This run uses the ASAP7 PDK with modified .lib files. The gates' delay, capacitance and power values were changed, so the results differ from those of the original ASAP7. The other PDK files (.lef, .gds, wire RC) are unchanged.

[src/rtl/ptp_rtc_pkg.sv]
// PTP real-time clock shared definitions.
// Register offsets, time constants, CSR bit positions.
package ptp_rtc_pkg;

  localparam logic [7:0] ADDR_CONTROL   = 8'h00;
  localparam logic [7:0] ADDR_STATUS    = 8'h04;
  localparam logic [7:0] ADDR_INC_NS    = 8'h08;
  localparam logic [7:0] ADDR_INC_FRAC  = 8'h0C;
  localparam logic [7:0] ADDR_SH_SEC_HI = 8'h10;
  localparam logic [7:0] ADDR_SH_SEC_LO = 8'h14;
  localparam logic [7:0] ADDR_SH_NS     = 8'h18;
  localparam logic [7:0] ADDR_TOD_CMD   = 8'h1C;
  localparam logic [7:0] ADDR_ADJ       = 8'h20;

  localparam logic [31:0] NS_PER_SEC = 32'd1_000_000_000;
  localparam logic [31:0] NS_MAX     = 32'd999_999_999;
  localparam logic [29:0] ADJ_MAX    = 30'd999_999_999;

  localparam int CTRL_EN_BIT   = 0;
  localparam int CTRL_IRQ_BIT  = 1;
  localparam int CTRL_SRST_BIT = 31;
  localparam int CMD_LOAD_BIT  = 0;
  localparam int CMD_SNAP_BIT  = 1;
  localparam int ADJ_SIGN_BIT  = 31;

  function automatic logic [29:0] adj_clamp(
    input logic [29:0] m
  );
    return (m > ADJ_MAX) ? ADJ_MAX : m;
  endfunction

endpackage

[src/rtl/rtc_tod_counter.sv]
// Time-of-day counter: frac/ns/sec arithmetic, load, offset adjust, pps.
// Ports: clk/rst, enable+increments, load values, adjust, sec/ns, roll/pps.
module rtc_tod_counter
  import ptp_rtc_pkg::*;
(
  input  logic        clk_i,
  input  logic        rst_i,
  input  logic        en_i,
  input  logic [7:0]  inc_ns_i,
  input  logic [31:0] inc_frac_i,
  input  logic        load_i,
  input  logic [47:0] ld_sec_i,
  input  logic [31:0] ld_ns_i,
  input  logic        adj_vld_i,
  input  logic        adj_neg_i,
  input  logic [29:0] adj_mag_i,
  output logic [47:0] sec_o,
  output logic [31:0] ns_o,
  output logic        roll_o,
  output logic        pps_o
);

  localparam logic signed [33:0] ONE_SEC = 34'sd1_000_000_000;
  localparam logic signed [33:0] TWO_SEC = 34'sd2_000_000_000;

  logic [31:0] frac_q, frac_d;
  logic [31:0] ns_q, ns_d;
  logic [47:0] sec_q, sec_d;
  logic        pps_q, pps_d;
  logic        roll;
  logic [32:0] fsum;
  logic signed [33:0] adj_s, t;

  always_comb begin
    fsum   = {1'b0, frac_q} + {1'b0, inc_frac_i};
    adj_s  = '0;
    if (adj_vld_i) begin
      adj_s = adj_neg_i ? -$signed({4'b0, adj_mag_i})
                        :  $signed({4'b0, adj_mag_i});
    end
    t = $signed({2'b0, ns_q}) + adj_s;
    if (en_i) begin
      t = t + $signed({26'b0, inc_ns_i})
            + $signed({33'b0, fsum[32]});
    end
    frac_d = en_i ? fsum[31:0] : frac_q;
    ns_d   = t[31:0];
    sec_d  = sec_q;
    roll   = 1'b0;
    if (load_i) begin
      frac_d = '0;
      sec_d  = ld_sec_i;
      ns_d   = (ld_ns_i > NS_MAX) ? NS_MAX : ld_ns_i;
    end else if (t >= TWO_SEC) begin
      // max positive adjust on top of a near-full second
      ns_d  = t[31:0] - 32'd2_000_000_000;
      sec_d = sec_q + 48'd2;
      roll  = 1'b1;
    end else if (t >= ONE_SEC) begin
      ns_d  = t[31:0] - NS_PER_SEC;
      sec_d = sec_q + 48'd1;
      roll  = 1'b1;
    end else if (t[33]) begin
      ns_d  = t[31:0] + NS_PER_SEC;
      sec_d = sec_q - 48'd1;
    end
    pps_d = roll;
  end

  always_ff @(posedge clk_i) begin
    if (rst_i) begin
      frac_q <= '0;
      ns_q   <= '0;
      sec_q  <= '0;
      pps_q  <= 1'b0;
    end else begin
      frac_q <= frac_d;
      ns_q   <= ns_d;
      sec_q  <= sec_d;
      pps_q  <= pps_d;
    end
  end

  assign sec_o  = sec_q;
  assign ns_o   = ns_q;
  assign roll_o = roll;
  assign pps_o  = pps_q;

endmodule

[src/rtl/apb_ptp_rtc.sv]
// APB responder for the PTP real-time clock: decode, CSRs, shadows, IRQ.
// Ports: APB slave (no PREADY), IRQ, rtc_pps, live rtc_sec/rtc_ns.
module apb_ptp_rtc
  import ptp_rtc_pkg::*;
#(
  parameter int unsigned CLK_PERIOD_NS = 8
)(
  input  logic        PCLK,
  input  logic        PRESET,
  input  logic        PSEL,
  input  logic        PENABLE,
  input  logic        PWRITE,
  input  logic [31:0] PADDR,
  input  logic [31:0] PWDATA,
  output logic [31:0] PRDATA,
  output logic        IRQ,
  output logic        rtc_pps,
  output logic [47:0] rtc_sec,
  output logic [31:0] rtc_ns
);

  localparam logic [7:0] INC_RST = 8'(CLK_PERIOD_NS);

  logic        en_q, irq_en_q, pps_st_q;
  logic [7:0]  inc_ns_q;
  logic [31:0] inc_frac_q;
  logic [47:0] sh_sec_q;
  logic [31:0] sh_ns_q;
  logic        load_q, adj_vld_q, adj_neg_q;
  logic [29:0] adj_mag_q;
  logic [31:0] prdata_q, rdata_d;
  logic        wr, rd, srst, cnt_roll;
  logic [7:0]  addr;
  logic        unused_paddr;

  assign addr = PADDR[7:0];
  assign unused_paddr = ^PADDR[31:8];
  assign wr   = PSEL & PENABLE & PWRITE;
  assign rd   = PSEL & ~PENABLE & ~PWRITE;
  // soft reset acts at the write edge so the next cycle is in reset state
  assign srst = PRESET
              | (wr & (addr == ADDR_CONTROL) & PWDATA[CTRL_SRST_BIT]);

  always_comb begin
    rdata_d = '0;
    unique case (addr)
      ADDR_CONTROL:   rdata_d = {30'b0, irq_en_q, en_q};
      ADDR_STATUS:    rdata_d = {31'b0, pps_st_q};
      ADDR_INC_NS:    rdata_d = {24'b0, inc_ns_q};
      ADDR_INC_FRAC:  rdata_d = inc_frac_q;
      ADDR_SH_SEC_HI: rdata_d = {16'b0, sh_sec_q[47:32]};
      ADDR_SH_SEC_LO: rdata_d = sh_sec_q[31:0];
      ADDR_SH_NS:     rdata_d = sh_ns_q;
      default:        rdata_d = '0;
    endcase
  end

  always_ff @(posedge PCLK) begin
    if (srst) begin
      en_q       <= 1'b0;
      irq_en_q   <= 1'b0;
      pps_st_q   <= 1'b0;
      inc_ns_q   <= INC_RST;
      inc_frac_q <= '0;
      sh_sec_q   <= '0;
      sh_ns_q    <= '0;
      load_q     <= 1'b0;
      adj_vld_q  <= 1'b0;
      adj_neg_q  <= 1'b0;
      adj_mag_q  <= '0;
      prdata_q   <= '0;
    end else begin
      load_q    <= 1'b0;
      adj_vld_q <= 1'b0;
      if (rd) prdata_q <= rdata_d;
      if (wr) begin
        unique case (addr)
          ADDR_CONTROL: begin
            en_q     <= PWDATA[CTRL_EN_BIT];
            irq_en_q <= PWDATA[CTRL_IRQ_BIT];
          end
          ADDR_STATUS:    if (PWDATA[0]) pps_st_q <= 1'b0;
          ADDR_INC_NS:    inc_ns_q <= PWDATA[7:0];
          ADDR_INC_FRAC:  inc_frac_q <= PWDATA;
          ADDR_SH_SEC_HI: sh_sec_q[47:32] <= PWDATA[15:0];
          ADDR_SH_SEC_LO: sh_sec_q[31:0] <= PWDATA;
          ADDR_SH_NS:     sh_ns_q <= PWDATA;
          ADDR_TOD_CMD: begin
            load_q <= PWDATA[CMD_LOAD_BIT];
            // load wins; snapshot sees the pre-update counter
            if (PWDATA[CMD_SNAP_BIT] && !PWDATA[CMD_LOAD_BIT]) begin
              sh_sec_q <= rtc_sec;
              sh_ns_q  <= rtc_ns;
            end
          end
          ADDR_ADJ: begin
            adj_vld_q <= 1'b1;
            adj_neg_q <= PWDATA[ADJ_SIGN_BIT];
            adj_mag_q <= adj_clamp(PWDATA[29:0]);
          end
          default: ;
        endcase
      end
      // rollover set beats a same-cycle clear
      if (cnt_roll) pps_st_q <= 1'b1;
    end
  end

  rtc_tod_counter u_tod (
    .clk_i      (PCLK),
    .rst_i      (srst),
    .en_i       (en_q),
    .inc_ns_i   (inc_ns_q),
    .inc_frac_i (inc_frac_q),
    .load_i     (load_q),
    .ld_sec_i   (sh_sec_q),
    .ld_ns_i    (sh_ns_q),
    .adj_vld_i  (adj_vld_q),
    .adj_neg_i  (adj_neg_q),
    .adj_mag_i  (adj_mag_q),
    .sec_o      (rtc_sec),
    .ns_o       (rtc_ns),
    .roll_o     (cnt_roll),
    .pps_o      (rtc_pps)
  );

  assign PRDATA = prdata_q;
  assign IRQ    = pps_st_q & irq_en_q;

endmodule

[config.mk]
export PLATFORM = asap7
export DESIGN_NAME = apb_ptp_rtc
export DESIGN_NICKNAME = d
export VERILOG_FILES = /design/src/rtl/ptp_rtc_pkg.sv /design/src/rtl/rtc_tod_counter.sv /design/src/rtl/apb_ptp_rtc.sv
export SDC_FILE = /design/constraint.sdc
export NUM_CORES = 1
export LEC_CHECK = 0
export BC_NLDM_LIB_FILES = /design/modified/asap7sc7p5t_AO_RVT_FF_nldm_211120.lib /design/modified/asap7sc7p5t_INVBUF_RVT_FF_nldm_220122.lib /design/modified/asap7sc7p5t_OA_RVT_FF_nldm_211120.lib /design/modified/asap7sc7p5t_SIMPLE_RVT_FF_nldm_211120.lib /design/modified/asap7sc7p5t_SEQ_RVT_FF_nldm_220123.lib
export BUFFER_PORTS_ARGS = -buffer_cell BUFx2_ASAP7_75t_R
export CORE_ASPECT_RATIO = 0.7
export CORE_UTILIZATION = 35
export CORNER = BC
export CTS_BUF_LIST = BUFx16f_ASAP7_75t_R
export DETAILED_ROUTE_END_ITERATION = 8
export GPL_TIMING_DRIVEN = 0
export SLEW_MARGIN = 20
export SYNTH_ARGS = -nofsm -noshare
export SYNTH_HDL_FRONTEND = slang
export SYNTH_SLANG_ARGS = --single-unit
[constraint.sdc]
# times in ps, capacitances in fF
create_clock -name PCLK -period 1710 [get_ports PCLK]
set_input_delay 85.5 -clock PCLK [delete_from_list [all_inputs] [get_ports PCLK]]
set_output_delay 85.5 -clock PCLK [all_outputs]
set_load 5 [all_outputs]
[asap7_excerpts/config.mk]
# Excerpt of asap7/config.mk
# The design's config.mk overrides what is set with ?=.
export DONT_USE_CELLS          = *x1p*_ASAP7* *xp*_ASAP7*
export DONT_USE_CELLS          += SDF* ICG*
export IO_PLACER_H             ?= M4
export IO_PLACER_V             ?= M5
export MIN_ROUTING_LAYER       ?= M2
export MIN_CLK_ROUTING_LAYER   ?= M4
export MAX_ROUTING_LAYER       ?= M7
[asap7_excerpts/tech.lef]
# Excerpt of asap7/lef/asap7_tech_1x_201209.lef
LAYER M1
  TYPE ROUTING ;
  DIRECTION VERTICAL ;
  PITCH 0.036 ;
  WIDTH 0.018 ;
END M1
LAYER M2
  TYPE ROUTING ;
  DIRECTION HORIZONTAL ;
  WIDTH 0.018 ;
  PITCH 0.045 0.036 ;
END M2
LAYER M3
  TYPE ROUTING ;
  DIRECTION VERTICAL ;
  PITCH 0.036 ;
  WIDTH 0.018 ;
END M3
LAYER M4
  TYPE ROUTING ;
  DIRECTION HORIZONTAL ;
  PITCH 0.048 ;
  WIDTH 0.024 ;
END M4
LAYER M5
  TYPE ROUTING ;
  DIRECTION VERTICAL ;
  PITCH 0.048 ;
  WIDTH 0.024 ;
END M5
LAYER M6
  TYPE ROUTING ;
  DIRECTION HORIZONTAL ;
  PITCH 0.064 ;
  WIDTH 0.032 ;
END M6
LAYER M7
  TYPE ROUTING ;
  DIRECTION VERTICAL ;
  PITCH 0.064 ;
  WIDTH 0.032 ;
  TYPE ROUTING ;
  DIRECTION VERTICAL ;
END M7
# Excerpt of asap7/lef/asap7sc7p5t_28_R_1x_220121a.lef
SITE asap7sc7p5t
  CLASS CORE ;
  SIZE 0.054 BY 0.270 ;
END asap7sc7p5t
[asap7_excerpts/setRC.tcl]
# Excerpt of asap7/setRC.tcl
# Resistance in kohm and capacitance in fF, per um of wire. Final timing uses extracted values instead.
set_layer_rc -layer M2 -resistance 4.62311E-02 -capacitance 1.84542E-01
set_layer_rc -layer M3 -resistance 3.63251E-02 -capacitance 1.53955E-01
set_layer_rc -layer M4 -resistance 2.03083E-02 -capacitance 1.89434E-01
set_layer_rc -layer M5 -resistance 1.93005E-02 -capacitance 1.71593E-01
set_layer_rc -layer M6 -resistance 1.18619E-02 -capacitance 1.76146E-01
set_layer_rc -layer M7 -resistance 1.25311E-02 -capacitance 1.47030E-01
set_wire_rc -signal -resistance 3.23151E-02 -capacitance 1.73323E-01
set_wire_rc -clock -resistance 5.13971E-02 -capacitance 1.44549E-01
[asap7_excerpts/modified/cells.lib]
/* modified .lib (not the original values) */
/* Excerpt of the modified library that the flow read. It holds, for a selection of cell families,
   the type with the most instances after synthesis. It also covers part of the worst setup path
   after synthesis. Delay tables are given for some arcs of that path, cut to the rows and columns
   near its slews and loads. Of an arc's conditions, only those that set its delay on the path are
   kept. The other tables are samples, cut to their first index points. Units and nominal
   conditions, the same in each file, are given once. Other cells, attributes and tables are
   omitted. */
/* /design/modified/asap7sc7p5t_AO_RVT_FF_nldm_211120.lib (modified) */
library (asap7sc7p5t_AO_RVT_FF_nldm_211120) {
  delay_model : table_lookup;
  capacitive_load_unit (1,ff);
  leakage_power_unit : "1pW";
  time_unit : "1ps";
  voltage_unit : "1V";
  nom_voltage : 0.77;
  lu_table_template (delay_template_7x7_x1) {
    variable_1 : input_net_transition;
    variable_2 : total_output_net_capacitance;
  }
  cell (AO21x1_ASAP7_75t_R) {
    area : 0.08748;
    leakage_power () {
      value : 116.461;
    }
    pin (Y) {
      direction : output;
      function : "(A1 * A2) + (B)";
    }
    pin (A1) {
      direction : input;
      capacitance : 0.539407;
    }
    pin (A2) {
      direction : input;
      capacitance : 0.551731;
    }
    pin (B) {
      direction : input;
      capacitance : 0.551983;
    }
  }
  cell (AO32x1_ASAP7_75t_R) {
    area : 0.11664;
    pin (Y) {
      direction : output;
      function : "(A1 * A2 * A3) + (B1 * B2)";
      timing () {
        related_pin : "A2";
        timing_sense : positive_unate;
        timing_type : combinational;
        when : "(A1 * A3 * B1 * !B2)";
        cell_fall (delay_template_7x7_x1) {
          index_1 ("5, 10, 20");
          index_2 ("0.72, 1.44");
          values ( \
            "19.8376, 22.2279", \
            "20.9688, 23.3622", \
            "23.2195, 25.606" \
          );
        }
      }
    }
    pin (A1) {
      direction : input;
      capacitance : 0.483662;
    }
    pin (A2) {
      direction : input;
      capacitance : 0.408671;
    }
    pin (A3) {
      direction : input;
      capacitance : 0.45018;
    }
    pin (B1) {
      direction : input;
      capacitance : 0.422741;
    }
    pin (B2) {
      direction : input;
      capacitance : 0.385487;
    }
  }
}
/* /design/modified/asap7sc7p5t_INVBUF_RVT_FF_nldm_220122.lib (modified) */
library (asap7sc7p5t_INVBUF_RVT_FF_nldm_211120) {
  lu_table_template (delay_template_7x7_x1) {
    variable_1 : input_net_transition;
    variable_2 : total_output_net_capacitance;
  }
  cell (BUFx2_ASAP7_75t_R) {
    area : 0.0729;
    leakage_power () {
      value : 120.9;
    }
    pin (Y) {
      direction : output;
      function : "A";
    }
    pin (A) {
      direction : input;
      capacitance : 0.450093;
    }
  }
  cell (BUFx3_ASAP7_75t_R) {
    area : 0.08748;
    pin (Y) {
      direction : output;
      function : "A";
      timing () {
        related_pin : "A";
        timing_sense : positive_unate;
        timing_type : combinational;
        cell_rise (delay_template_7x7_x1) {
          index_1 ("10, 20, 40");
          index_2 ("2.88, 5.76, 11.52");
          values ( \
            "11.5265, 13.7782, 17.9178", \
            "13.6461, 15.9076, 20.0136", \
            "16.4802, 18.7672, 22.9452" \
          );
        }
      }
    }
    pin (A) {
      direction : input;
      capacitance : 0.54094;
    }
  }
  cell (INVx1_ASAP7_75t_R) {
    area : 0.04374;
    leakage_power () {
      value : 61.9708;
    }
    pin (Y) {
      direction : output;
      function : "!A";
      timing () {
        related_pin : "A";
        timing_sense : negative_unate;
        timing_type : combinational;
        cell_rise (delay_template_7x7_x1) {
          index_1 ("5, 10");
          index_2 ("0.72, 1.44, 2.88");
          values ( \
            "3.96401, 5.47127, 8.42272", \
            "5.09206, 6.75476, 9.69291" \
          );
        }
      }
    }
    pin (A) {
      direction : input;
      capacitance : 0.615344;
    }
  }
}
/* /design/modified/asap7sc7p5t_OA_RVT_FF_nldm_211120.lib (modified) */
library (asap7sc7p5t_OA_RVT_FF_nldm_211120) {
  lu_table_template (delay_template_7x7_x1) {
    variable_1 : input_net_transition;
    variable_2 : total_output_net_capacitance;
  }
  power_lut_template (power_template_7x7_x1) {
    variable_1 : input_transition_time;
    variable_2 : total_output_net_capacitance;
  }
  cell (OA211x2_ASAP7_75t_R) {
    area : 0.11664;
    leakage_power () {
      value : 115.364;
    }
    pin (Y) {
      direction : output;
      function : "(A1 * B * C) + (A2 * B * C)";
      timing () {
        related_pin : "B";
        timing_sense : positive_unate;
        timing_type : combinational;
        when : "(A1 * A2 * C)";
        cell_fall (delay_template_7x7_x1) {
          index_1 ("10, 20, 40");
          index_2 ("1.44, 2.88");
          values ( \
            "34.2147, 37.8379", \
            "38.1556, 41.784", \
            "46.9253, 50.513" \
          );
        }
      }
      internal_power () {
        related_pin : "C";
        when : "(!A1 * A2 * B)";
        rise_power (power_template_7x7_x1) {
          index_1 ("5, 10");
          index_2 ("1.44, 2.88, 5.76");
          values ( \
            "0.22494, 0.23082, 0.239871", \
            "0.222854, 0.228535, 0.237664" \
          );
        }
      }
    }
    pin (A1) {
      direction : input;
      capacitance : 0.497873;
    }
    pin (A2) {
      direction : input;
      capacitance : 0.524785;
    }
    pin (B) {
      direction : input;
      capacitance : 0.402056;
    }
    pin (C) {
      direction : input;
      capacitance : 0.41148;
    }
  }
}
/* /design/modified/asap7sc7p5t_SIMPLE_RVT_FF_nldm_211120.lib (modified) */
library (asap7sc7p5t_SIMPLE_RVT_FF_nldm_250407) {
  lu_table_template (delay_template_7x7) {
    variable_1 : input_net_transition;
    variable_2 : total_output_net_capacitance;
  }
  power_lut_template (power_template_7x7) {
    variable_1 : input_transition_time;
    variable_2 : total_output_net_capacitance;
  }
  cell (AND3x1_ASAP7_75t_R) {
    area : 0.08748;
    cell_leakage_power : 62.5478;
    leakage_power () {
      value : 62.5478;
    }
    pin (Y) {
      direction : output;
      function : "(A * B * C)";
    }
    pin (A) {
      direction : input;
      capacitance : 0.731721;
    }
    pin (B) {
      direction : input;
      capacitance : 0.685941;
    }
    pin (C) {
      direction : input;
      capacitance : 0.722867;
    }
  }
  cell (AND4x1_ASAP7_75t_R) {
    area : 0.10206;
    pin (Y) {
      direction : output;
      function : "(A * B * C * D)";
      timing () {
        related_pin : "C";
        timing_sense : positive_unate;
        timing_type : combinational;
        cell_fall (delay_template_7x7) {
          index_1 ("10, 20");
          index_2 ("0.72, 1.44, 2.88, 5.76");
          values ( \
            "10.1857, 11.694, 14.4162, 19.6255", \
            "12.4195, 13.9478, 16.6884, 21.909" \
          );
        }
      }
    }
    pin (A) {
      direction : input;
      capacitance : 0.736501;
    }
    pin (B) {
      direction : input;
      capacitance : 0.687522;
    }
    pin (C) {
      direction : input;
      capacitance : 0.685564;
    }
    pin (D) {
      direction : input;
      capacitance : 0.705663;
    }
  }
  cell (FAx1_ASAP7_75t_R) {
    area : 0.20412;
    pin (CON) {
      direction : output;
      function : "(!A * !B) + (!A * !CI) + (!B * !CI)";
      timing () {
        related_pin : "CI";
        timing_sense : negative_unate;
        timing_type : combinational;
        when : "(A * !B)";
        cell_fall (delay_template_7x7) {
          index_1 ("5, 10, 20");
          index_2 ("1.44, 2.88, 5.76, 11.52");
          values ( \
            "17.677, 25.1733, 39.9867, 69.473", \
            "19.5331, 27.0648, 41.9092, 71.4178", \
            "23.3174, 30.8696, 45.7637, 75.3263" \
          );
        }
      }
    }
    pin (SN) {
      direction : output;
      function : "(A * B * !CI) + (A * !B * CI) + (!A * B * CI) + (!A * !B * !CI)";
    }
    pin (A) {
      direction : input;
      capacitance : 2.28847;
    }
    pin (B) {
      direction : input;
      capacitance : 2.51102;
    }
    pin (CI) {
      direction : input;
      capacitance : 1.84944;
    }
  }
  cell (MAJx2_ASAP7_75t_R) {
    area : 0.13122;
    cell_leakage_power : 207.841;
    leakage_power () {
      value : 207.841;
    }
    pin (Y) {
      direction : output;
      function : "(A * B) + (A * C) + (B * C)";
    }
    pin (A) {
      direction : input;
      capacitance : 0.7393;
    }
    pin (B) {
      direction : input;
      capacitance : 1.40078;
    }
    pin (C) {
      direction : input;
      capacitance : 1.20631;
    }
  }
  cell (NAND2x1_ASAP7_75t_R) {
    area : 0.08748;
    cell_leakage_power : 105.153;
    leakage_power () {
      value : 105.153;
    }
    pin (Y) {
      direction : output;
      function : "(!A) + (!B)";
      timing () {
        related_pin : "A";
        timing_sense : negative_unate;
        timing_type : combinational;
        cell_rise (delay_template_7x7) {
          index_1 ("5, 10");
          index_2 ("0.72, 1.44, 2.88");
          values ( \
            "6.66925, 8.39119, 11.7384", \
            "8.07882, 9.81105, 13.181" \
          );
        }
      }
    }
    pin (A) {
      direction : input;
      capacitance : 1.11135;
    }
    pin (B) {
      direction : input;
      capacitance : 1.11297;
    }
  }
  cell (NOR2x1_ASAP7_75t_R) {
    area : 0.08748;
    cell_leakage_power : 53.6713;
    leakage_power () {
      value : 53.6713;
    }
    pin (Y) {
      direction : output;
      function : "(!A * !B)";
      timing () {
        related_pin : "A";
        timing_sense : negative_unate;
        timing_type : combinational;
        cell_rise (delay_template_7x7) {
          index_1 ("5, 10, 20");
          index_2 ("1.44, 2.88");
          values ( \
            "6.31843, 9.00979", \
            "7.25011, 9.95494", \
            "8.66686, 11.6724" \
          );
        }
      }
    }
    pin (A) {
      direction : input;
      capacitance : 0.99139;
    }
    pin (B) {
      direction : input;
      capacitance : 1.00481;
    }
  }
  cell (OR3x1_ASAP7_75t_R) {
    area : 0.08748;
    cell_leakage_power : 78.6312;
    leakage_power () {
      value : 78.6312;
    }
    pin (Y) {
      direction : output;
      function : "(A) + (B) + (C)";
    }
    pin (A) {
      direction : input;
      capacitance : 0.745212;
    }
    pin (B) {
      direction : input;
      capacitance : 0.699033;
    }
    pin (C) {
      direction : input;
      capacitance : 0.736746;
    }
  }
  cell (OR4x1_ASAP7_75t_R) {
    area : 0.10206;
    pin (Y) {
      direction : output;
      function : "(A) + (B) + (C) + (D)";
      timing () {
        related_pin : "C";
        timing_sense : positive_unate;
        timing_type : combinational;
        cell_fall (delay_template_7x7) {
          index_1 ("20, 40");
          index_2 ("0.72, 1.44, 2.88");
          values ( \
            "35.6961, 39.3926, 45.4685", \
            "39.5341, 43.3703, 49.5223" \
          );
        }
      }
    }
    pin (A) {
      direction : input;
      capacitance : 0.7489;
    }
    pin (B) {
      direction : input;
      capacitance : 0.699555;
    }
    pin (C) {
      direction : input;
      capacitance : 0.698061;
    }
    pin (D) {
      direction : input;
      capacitance : 0.718705;
    }
  }
  cell (XNOR2x2_ASAP7_75t_R) {
    area : 0.16038;
    cell_leakage_power : 135.841;
    leakage_power () {
      value : 135.841;
    }
    pin (Y) {
      direction : output;
      function : "(A * B) + (!A * !B)";
      timing () {
        related_pin : "A";
        timing_sense : non_unate;
        timing_type : combinational;
        cell_rise (delay_template_7x7) {
          index_1 ("5, 10, 20");
          index_2 ("1.44, 2.88, 5.76");
          values ( \
            "20.5279, 22.7727, 26.8028", \
            "21.6718, 23.9219, 27.9479", \
            "23.6738, 25.921, 29.9574" \
          );
        }
      }
      internal_power () {
        related_pin : "B";
        rise_power (power_template_7x7) {
          index_1 ("5, 10");
          index_2 ("1.44, 2.88");
          values ( \
            "1.14032, 1.15832", \
            "1.12943, 1.14635" \
          );
        }
      }
    }
    pin (A) {
      direction : input;
      capacitance : 0.952371;
    }
    pin (B) {
      direction : input;
      capacitance : 0.892619;
    }
  }
}
/* /design/modified/asap7sc7p5t_SEQ_RVT_FF_nldm_220123.lib (modified) */
library (asap7sc7p5t_SEQ_RVT_FF_nldm_220123) {
  lu_table_template (delay_template_7x7) {
    variable_1 : input_net_transition;
    variable_2 : total_output_net_capacitance;
  }
  power_lut_template (passive_power_template_7x1) {
    variable_1 : input_transition_time;
  }
  cell (DFFHQNx1_ASAP7_75t_R) {
    area : 0.2916;
    leakage_power () {
      value : 212.484;
    }
    pin (QN) {
      direction : output;
      function : "IQN";
      timing () {
        related_pin : "CLK";
        timing_sense : non_unate;
        timing_type : rising_edge;
        cell_fall (delay_template_7x7) {
          index_1 ("5, 10");
          index_2 ("0.72, 1.44");
          values ( \
            "31.5766, 35.0732", \
            "33.0711, 36.5708" \
          );
        }
      }
    }
    pin (CLK) {
      direction : input;
      capacitance : 0.605532;
      internal_power () {
        when : "(!D * !QN)";
        fall_power (passive_power_template_7x1) {
          index_1 ("5, 10, 20");
          values ( \
            "0.554753, 0.550275, 0.54629" \
          );
        }
      }
    }
    pin (D) {
      direction : input;
      capacitance : 0.720766;
    }
    ff (IQN,IQNN) {
      clocked_on : "CLK";
      next_state : "!D";
    }
  }
}
# results with the modified .lib
Use of the excerpt's cells after synthesis
Cells by type
  BUFx2: number 327, area of all instances 23.838 um^2
  DFFHQNx1: number 301, area of all instances 87.772 um^2
  OA211x2: number 277, area of all instances 32.309 um^2
  NAND2x1: number 269, area of all instances 23.532 um^2
  INVx1: number 260, area of all instances 11.372 um^2
  XNOR2x2: number 188, area of all instances 30.151 um^2
  OR3x1: number 179, area of all instances 15.659 um^2
  AO21x1: number 159, area of all instances 13.909 um^2
  AND3x1: number 148, area of all instances 12.947 um^2
  NOR2x1: number 124, area of all instances 10.848 um^2
  AND4x1: number 101, area of all instances 10.308 um^2
  OR4x1: number 62, area of all instances 6.328 um^2
  MAJx2: number 44, area of all instances 5.774 um^2
  AO32x1: number 33, area of all instances 3.849 um^2
  BUFx3: number 18, area of all instances 1.575 um^2
  FAx1: number 5, area of all instances 1.021 um^2
  types not in the excerpt (29): number 915, area of all instances 114.147 um^2
  total: number 3410, area of all instances 405.339 um^2

Worst setup path after synthesis, arc by arc
Ideal clock, no wire load.
Start of the path
  kind: register to register
  clock arrival at the launching flip-flop: 0.0 ps
Arcs
  DFFHQNx1: timing arc CLK->QN, edges rise->fall, input slew 0.0 ps, fanout 1, load 0.45 fF, arc delay 28.8 ps
  BUFx2: timing arc A->Y, edges fall->fall, input slew 11.0 ps, fanout 7, load 5.90 fF, arc delay 16.8 ps
  NOR2x1: timing arc A->Y, edges fall->rise, input slew 13.8 ps, fanout 1, load 1.85 fF, arc delay 8.6 ps
  FAx1: timing arc CI->CON, edges rise->fall, input slew 10.8 ps, fanout 2, load 2.01 fF, arc delay 22.9 ps
  MAJx2: timing arc C->Y, edges fall->fall, input slew 37.2 ps, fanout 2, load 1.91 fF, arc delay 34.7 ps
  OA221x2: timing arc B2->Y, edges fall->fall, input slew 12.8 ps, fanout 1, load 0.57 fF, arc delay 29.3 ps
  OA21x2: timing arc A1->Y, edges fall->fall, input slew 9.9 ps, fanout 6, load 4.76 fF, arc delay 29.2 ps
  OR4x1: timing arc C->Y, edges fall->fall, input slew 20.3 ps, fanout 1, load 0.41 fF, arc delay 34.1 ps
  AO32x1: timing arc A2->Y, edges fall->fall, input slew 10.7 ps, fanout 2, load 1.11 fF, arc delay 22.4 ps
  OA211x2: timing arc C->Y, edges fall->fall, input slew 10.4 ps, fanout 4, load 2.40 fF, arc delay 38.7 ps
  OR5x1: timing arc D->Y, edges fall->fall, input slew 17.3 ps, fanout 1, load 0.67 fF, arc delay 42.5 ps
  AND4x1: timing arc C->Y, edges fall->fall, input slew 14.3 ps, fanout 2, load 1.53 fF, arc delay 12.8 ps
  [36 not listed]
  BUFx3: timing arc A->Y, edges rise->rise, input slew 18.9 ps, fanout 10, load 9.37 fF, arc delay 18.2 ps
  FAx1: timing arc CI->CON, edges rise->fall, input slew 17.1 ps, fanout 6, load 3.86 fF, arc delay 34.8 ps
  OR4x1: timing arc D->Y, edges fall->fall, input slew 61.0 ps, fanout 3, load 2.11 fF, arc delay 48.0 ps
  OR5x1: timing arc E->Y, edges fall->fall, input slew 22.8 ps, fanout 1, load 0.40 fF, arc delay 42.2 ps
  OA211x2: timing arc B->Y, edges fall->fall, input slew 12.3 ps, fanout 2, load 1.83 fF, arc delay 36.1 ps
  OA22x2: timing arc A2->Y, edges fall->fall, input slew 15.4 ps, fanout 3, load 2.06 fF, arc delay 27.4 ps
  OA21x2: timing arc B->Y, edges fall->fall, input slew 12.8 ps, fanout 3, load 2.73 fF, arc delay 21.4 ps
  AOI211x1: timing arc C->Y, edges fall->rise, input slew 14.4 ps, fanout 4, load 3.48 fF, arc delay 21.4 ps
  OR3x1: timing arc C->Y, edges rise->rise, input slew 36.3 ps, fanout 1, load 0.55 fF, arc delay 21.6 ps
  AO21x1: timing arc A2->Y, edges rise->rise, input slew 8.6 ps, fanout 2, load 1.66 fF, arc delay 16.0 ps
  AO21x1: timing arc A2->Y, edges rise->rise, input slew 12.8 ps, fanout 1, load 0.40 fF, arc delay 13.1 ps
  OA211x2: timing arc B->Y, edges rise->rise, input slew 6.0 ps, fanout 1, load 0.72 fF, arc delay 23.6 ps
At the end point
  arrival: 1541.1 ps
  required time: 1694.9 ps
  slack: 153.8 ps

# results with the modified .lib
==> metrics.md <==
| Metric | Value |
|---|---|
| Htree depth | `1` |
| Via count | `36610` |
| Largest net degree at the start of global routing | `21` |
| Mean area per synthesized cell | `0.1189 sq um` |
| CP max-delay cell | `OR4x1` |
| Routed wl M4 | `2505 um` |
| Utilization after layout | `37.73%` |
| Top FF cell, synth | `DFFHQNx1` |
| Cell Area, Synth | `405.3 sq um` |
| Port buffer count | `155` |
| Outcome | `complete, no violations` |
| Total track usage | `13.19%` |
| Die area | `0.001300 sq mm` |
| Core box area | `0.001151 sq mm` |
| Final setup violation count | `0` |
| P per Cell Area | `1167 mW/mm^2` |
| Worst skew pair latency | `49 ps` |
| Layout Skew | `7.561 ps` |
| Reg2reg path depth | `59` |
| Proportion of layout cells with a drive suffix above 1 | `41.90%` |
| Post-synthesis cell type count | `45` |
| Clock transition at path regs | `11 ps` |
| Die height | `30.47 um` |
| Setup TNS | `0 ps` |
| # DRC | `0` |
| Hold violation count in the final report | `0` |
| Hold EP | `PRDATA[8]` |
| Most used cell along the critical path | `MAJx2` |
| P_leak | `394.3 nW` |
| # IOs | `183` |
| Critical path endpoint category | `flop` |
| Worst Tran Pin Value | `129.9 ps` |
| Mapped Cells | `3410` |
| Crit start category | `flop` |
| Post-placement cell count | `3828` |
| Unrepaired setup endpoints after global routing | `no` |
| CTS root buf | `BUFx16f` |
| Max clock buf depth | `3` |
| DP HPWL | `12150 um` |
| Initial DRC Count | `1125` |
| Synthesized flop and latch total | `301` |
| Clock sink count | `301` |
| M2 Wirelength | `5969 um` |
| M3 routed WL | `6255 um` |
| Vias in the first global route | `29370` |
| Filler cells | `5764` |
| Critical path data arrival time | `1712 ps` |
| CTS tree | `built` |
| Antenna cells | `0` |
| Layout Nets | `3670` |
| Layout Cells excl Fill | `3874` |
| Hold path startpoint | `PRDATA[8]` |
| Max IR drop VDD | `0.9884 mV` |
| Tmin final | `1678 ps` |
| Max-slew violation count | `0` |
| Top Metal Used | `M6` |
| WL/cell | `3.870 um` |
| Synthesized Nets | `3484` |
| Gpl congestion | `0.6918` |
| Most frequent cells in the layout | `481 x BUFx2, 300 x DFFHQNx1, 277 x OA211x2` |
| DR vias/cell | `9.451` |
| DR pass1 iterations | `5` |
| CTS buffer count | `22` |
| Area Overhead vs Synth | `7.161%` |
| Worst r2r src | `inc_frac_q[0]` |
| Placed Area | `424.3 sq um` |
| Synth warnings | `1` |
| R2r setup slk | `32 ps` |
| Starting density of the core | `35.21%` |
| Final period utilization | `98.10%` |
| Max Freq | `596.1 MHz` |
| Synth async-reset ratio | `0%` |
| Crit path required time | `1744 ps` |
| Hold/Removal Path Class | `reg2reg` |
| Worst Path Max Fanout | `10` |
| Commonest non-fill, non-tap cell in the layout | `BUFx2` |
| Crit-path max cell delay | `48 ps` |
| Detail Route Antenna Nets | `0` |
| WS Path Type | `reg2reg` |
| Fin area | `434.4 sq um` |
| GRT overflow | `0` |
| Row cnt | `105` |
| R2R Path End | `u_tod.sec_o[46]` |
| Hold path depth | `1` |
| First-pass GRT wire length | `20310 um` |
| Sequential cell area fraction in the yosys report | `21.65%` |
| Max cap viols | `0` |
| Max transition margin | `59.39%` |
| Final wirelength | `14990 um` |
| Power after layout | `0.5068 mW` |
| Die X-Extent | `42.67 um` |
[logic make-up after synthesis]
kind of cell / share of synthesized area, %
buffers and inverters: 9.356
XOR/XNOR: 8.309
flip-flops: 21.65
AO/OA/AOI/OAI: 30.92
AND/OR/NAND/NOR: 28.09
adder cells (fa/ha/maj): 1.676
[cells in the mapped netlist, types with 2 or more instances]
| cell type | n | area share [%] |
|---|---|---|
| AOI211x1 | 37 | 1.6 |
| DFFHQNx1 | 301 | 22 |
| NAND2x1 | 269 | 5.8 |
| OR5x1 | 30 | 0.86 |
| OR2x2 | 68 | 1.5 |
| AND2x2 | 134 | 2.9 |
| AO32x1 | 33 | 0.95 |
| OA221x2 | 3 | 0.17 |
| MAJx2 | 44 | 1.4 |
| AO221x1 | 27 | 0.97 |
| OAI21x1 | 104 | 3.0 |
| XOR2x2 | 22 | 0.87 |
| AND4x1 | 101 | 2.5 |
| BUFx6f | 6 | 0.22 |
| OR3x1 | 179 | 3.9 |
| OAI22x1 | 17 | 0.61 |
| BUFx3 | 18 | 0.39 |
| NAND3x1 | 25 | 0.99 |
| FAx1 | 5 | 0.25 |
| OR4x1 | 62 | 1.6 |
| AOI22x1 | 8 | 0.29 |
| AO211x2 | 9 | 0.52 |
| NOR3x1 | 28 | 1.1 |
| XNOR2x2 | 188 | 7.4 |
| OA22x2 | 19 | 0.68 |
| OA21x2 | 131 | 3.3 |
| AO22x1 | 13 | 0.42 |
| AO21x1 | 159 | 3.4 |
| BUFx2 | 327 | 5.9 |
| OA222x2 | 22 | 0.95 |
| OA211x2 | 277 | 8.0 |
| AO31x2 | 14 | 0.81 |
| AND3x1 | 148 | 3.2 |
| OA31x2 | 25 | 1.3 |
| NOR2x1 | 124 | 2.7 |
| AND5x1 | 39 | 1.1 |
| AOI21x1 | 121 | 3.5 |
| OA33x2 | 2 | 0.072 |
| BUFx4 | 2 | 0.050 |
| INVx1 | 260 | 2.8 |
| AOI221x1 | 5 | 0.25 |
[through the flow]
step	hold WS [ps]	setup WS [ps]
2_1_floorplan	37.73	153.8
3_3_place_gp	39.20	7.621
3_5_place_dp	38.91	5.198
4_1_cts	39.63	3.602
5_1_grt	40.26	6.340
6_report	39.32	32.44
[critical path, delay by kind of cell, from the launching register on]
family | cells | cell delay, ps
AO/OA/AOI/OAI | 19 | 518
adder cells (fa/ha/maj) | 13 | 392
buffers and inverters | 10 | 173
flip-flops | 1 | 33
AND/OR/NAND/NOR | 17 | 523
[metal layers]
metal  vias to the layer above  GRT usage [%]
M6                           0              0
M3                        3438          22.97
M1                       12610              -
M7                           -              0
M5                          26          1.191
M4                         302          6.733
M2                       20240          33.88
[report_power, final]
group,leakage [nW],internal (mW),switching (mW)
logic,312,0.0284,0.0393
registers,70.0,0.204,0.00140
clock network,12.6,0.112,0.121
[what timing repair did]
item / 4_1_cts / 5_1_grt
hold buffers: 0 / 0
gates resized for setup: 0 / 2
endpoints found under the setup margin: 0 / 10
setup buffers: 0 / 7
[flip-flops by register name (all words and copies together), names as in the netlist]
signal        cells
inc_ns_q          8
inc_frac_q       32
sh_sec_q         48
irq_en_q          1
en_q              1
adj_vld_q         1
PRDATA           32
pps_st_q          1
load_q            1
sh_ns_q          32
adj_mag_q        30
u_tod.sec_o      48
u_tod.pps_o       1
u_tod.ns_o       32
adj_neg_q         1
u_tod.frac_q     32
[worst max path at each step]
stage,from,to,slack (ps),cells past startpoint
after floorplan,inc_frac_q[0],u_tod.sec_o[30],154,59
after global placement,inc_frac_q[1],u_tod.sec_o[46],8,58
after detailed placement,inc_frac_q[1],u_tod.sec_o[46],5,58
after CTS,inc_frac_q[1],u_tod.sec_o[46],4,58
after global routing,inc_frac_q[0],u_tod.sec_o[46],6,59
final,inc_frac_q[0],u_tod.sec_o[46],32,59
[layout make-up]
type | count | area [sq um] | share of cell area (%)
flip-flops and latches | 301 | 87.79 | 20.21
multi-input cells | 2495 | 279.6 | 64.38
clock inverters | 16 | 2.041 | 0.4699
clock buffers | 23 | 7.377 | 1.698
inverters | 261 | 11.43 | 2.632
repair buffers | 162 | 11.91 | 2.742
plain buffers | 353 | 26.51 | 6.102
well taps | 263 | 7.669 | 1.766
Power figures use the tool's default switching activity.
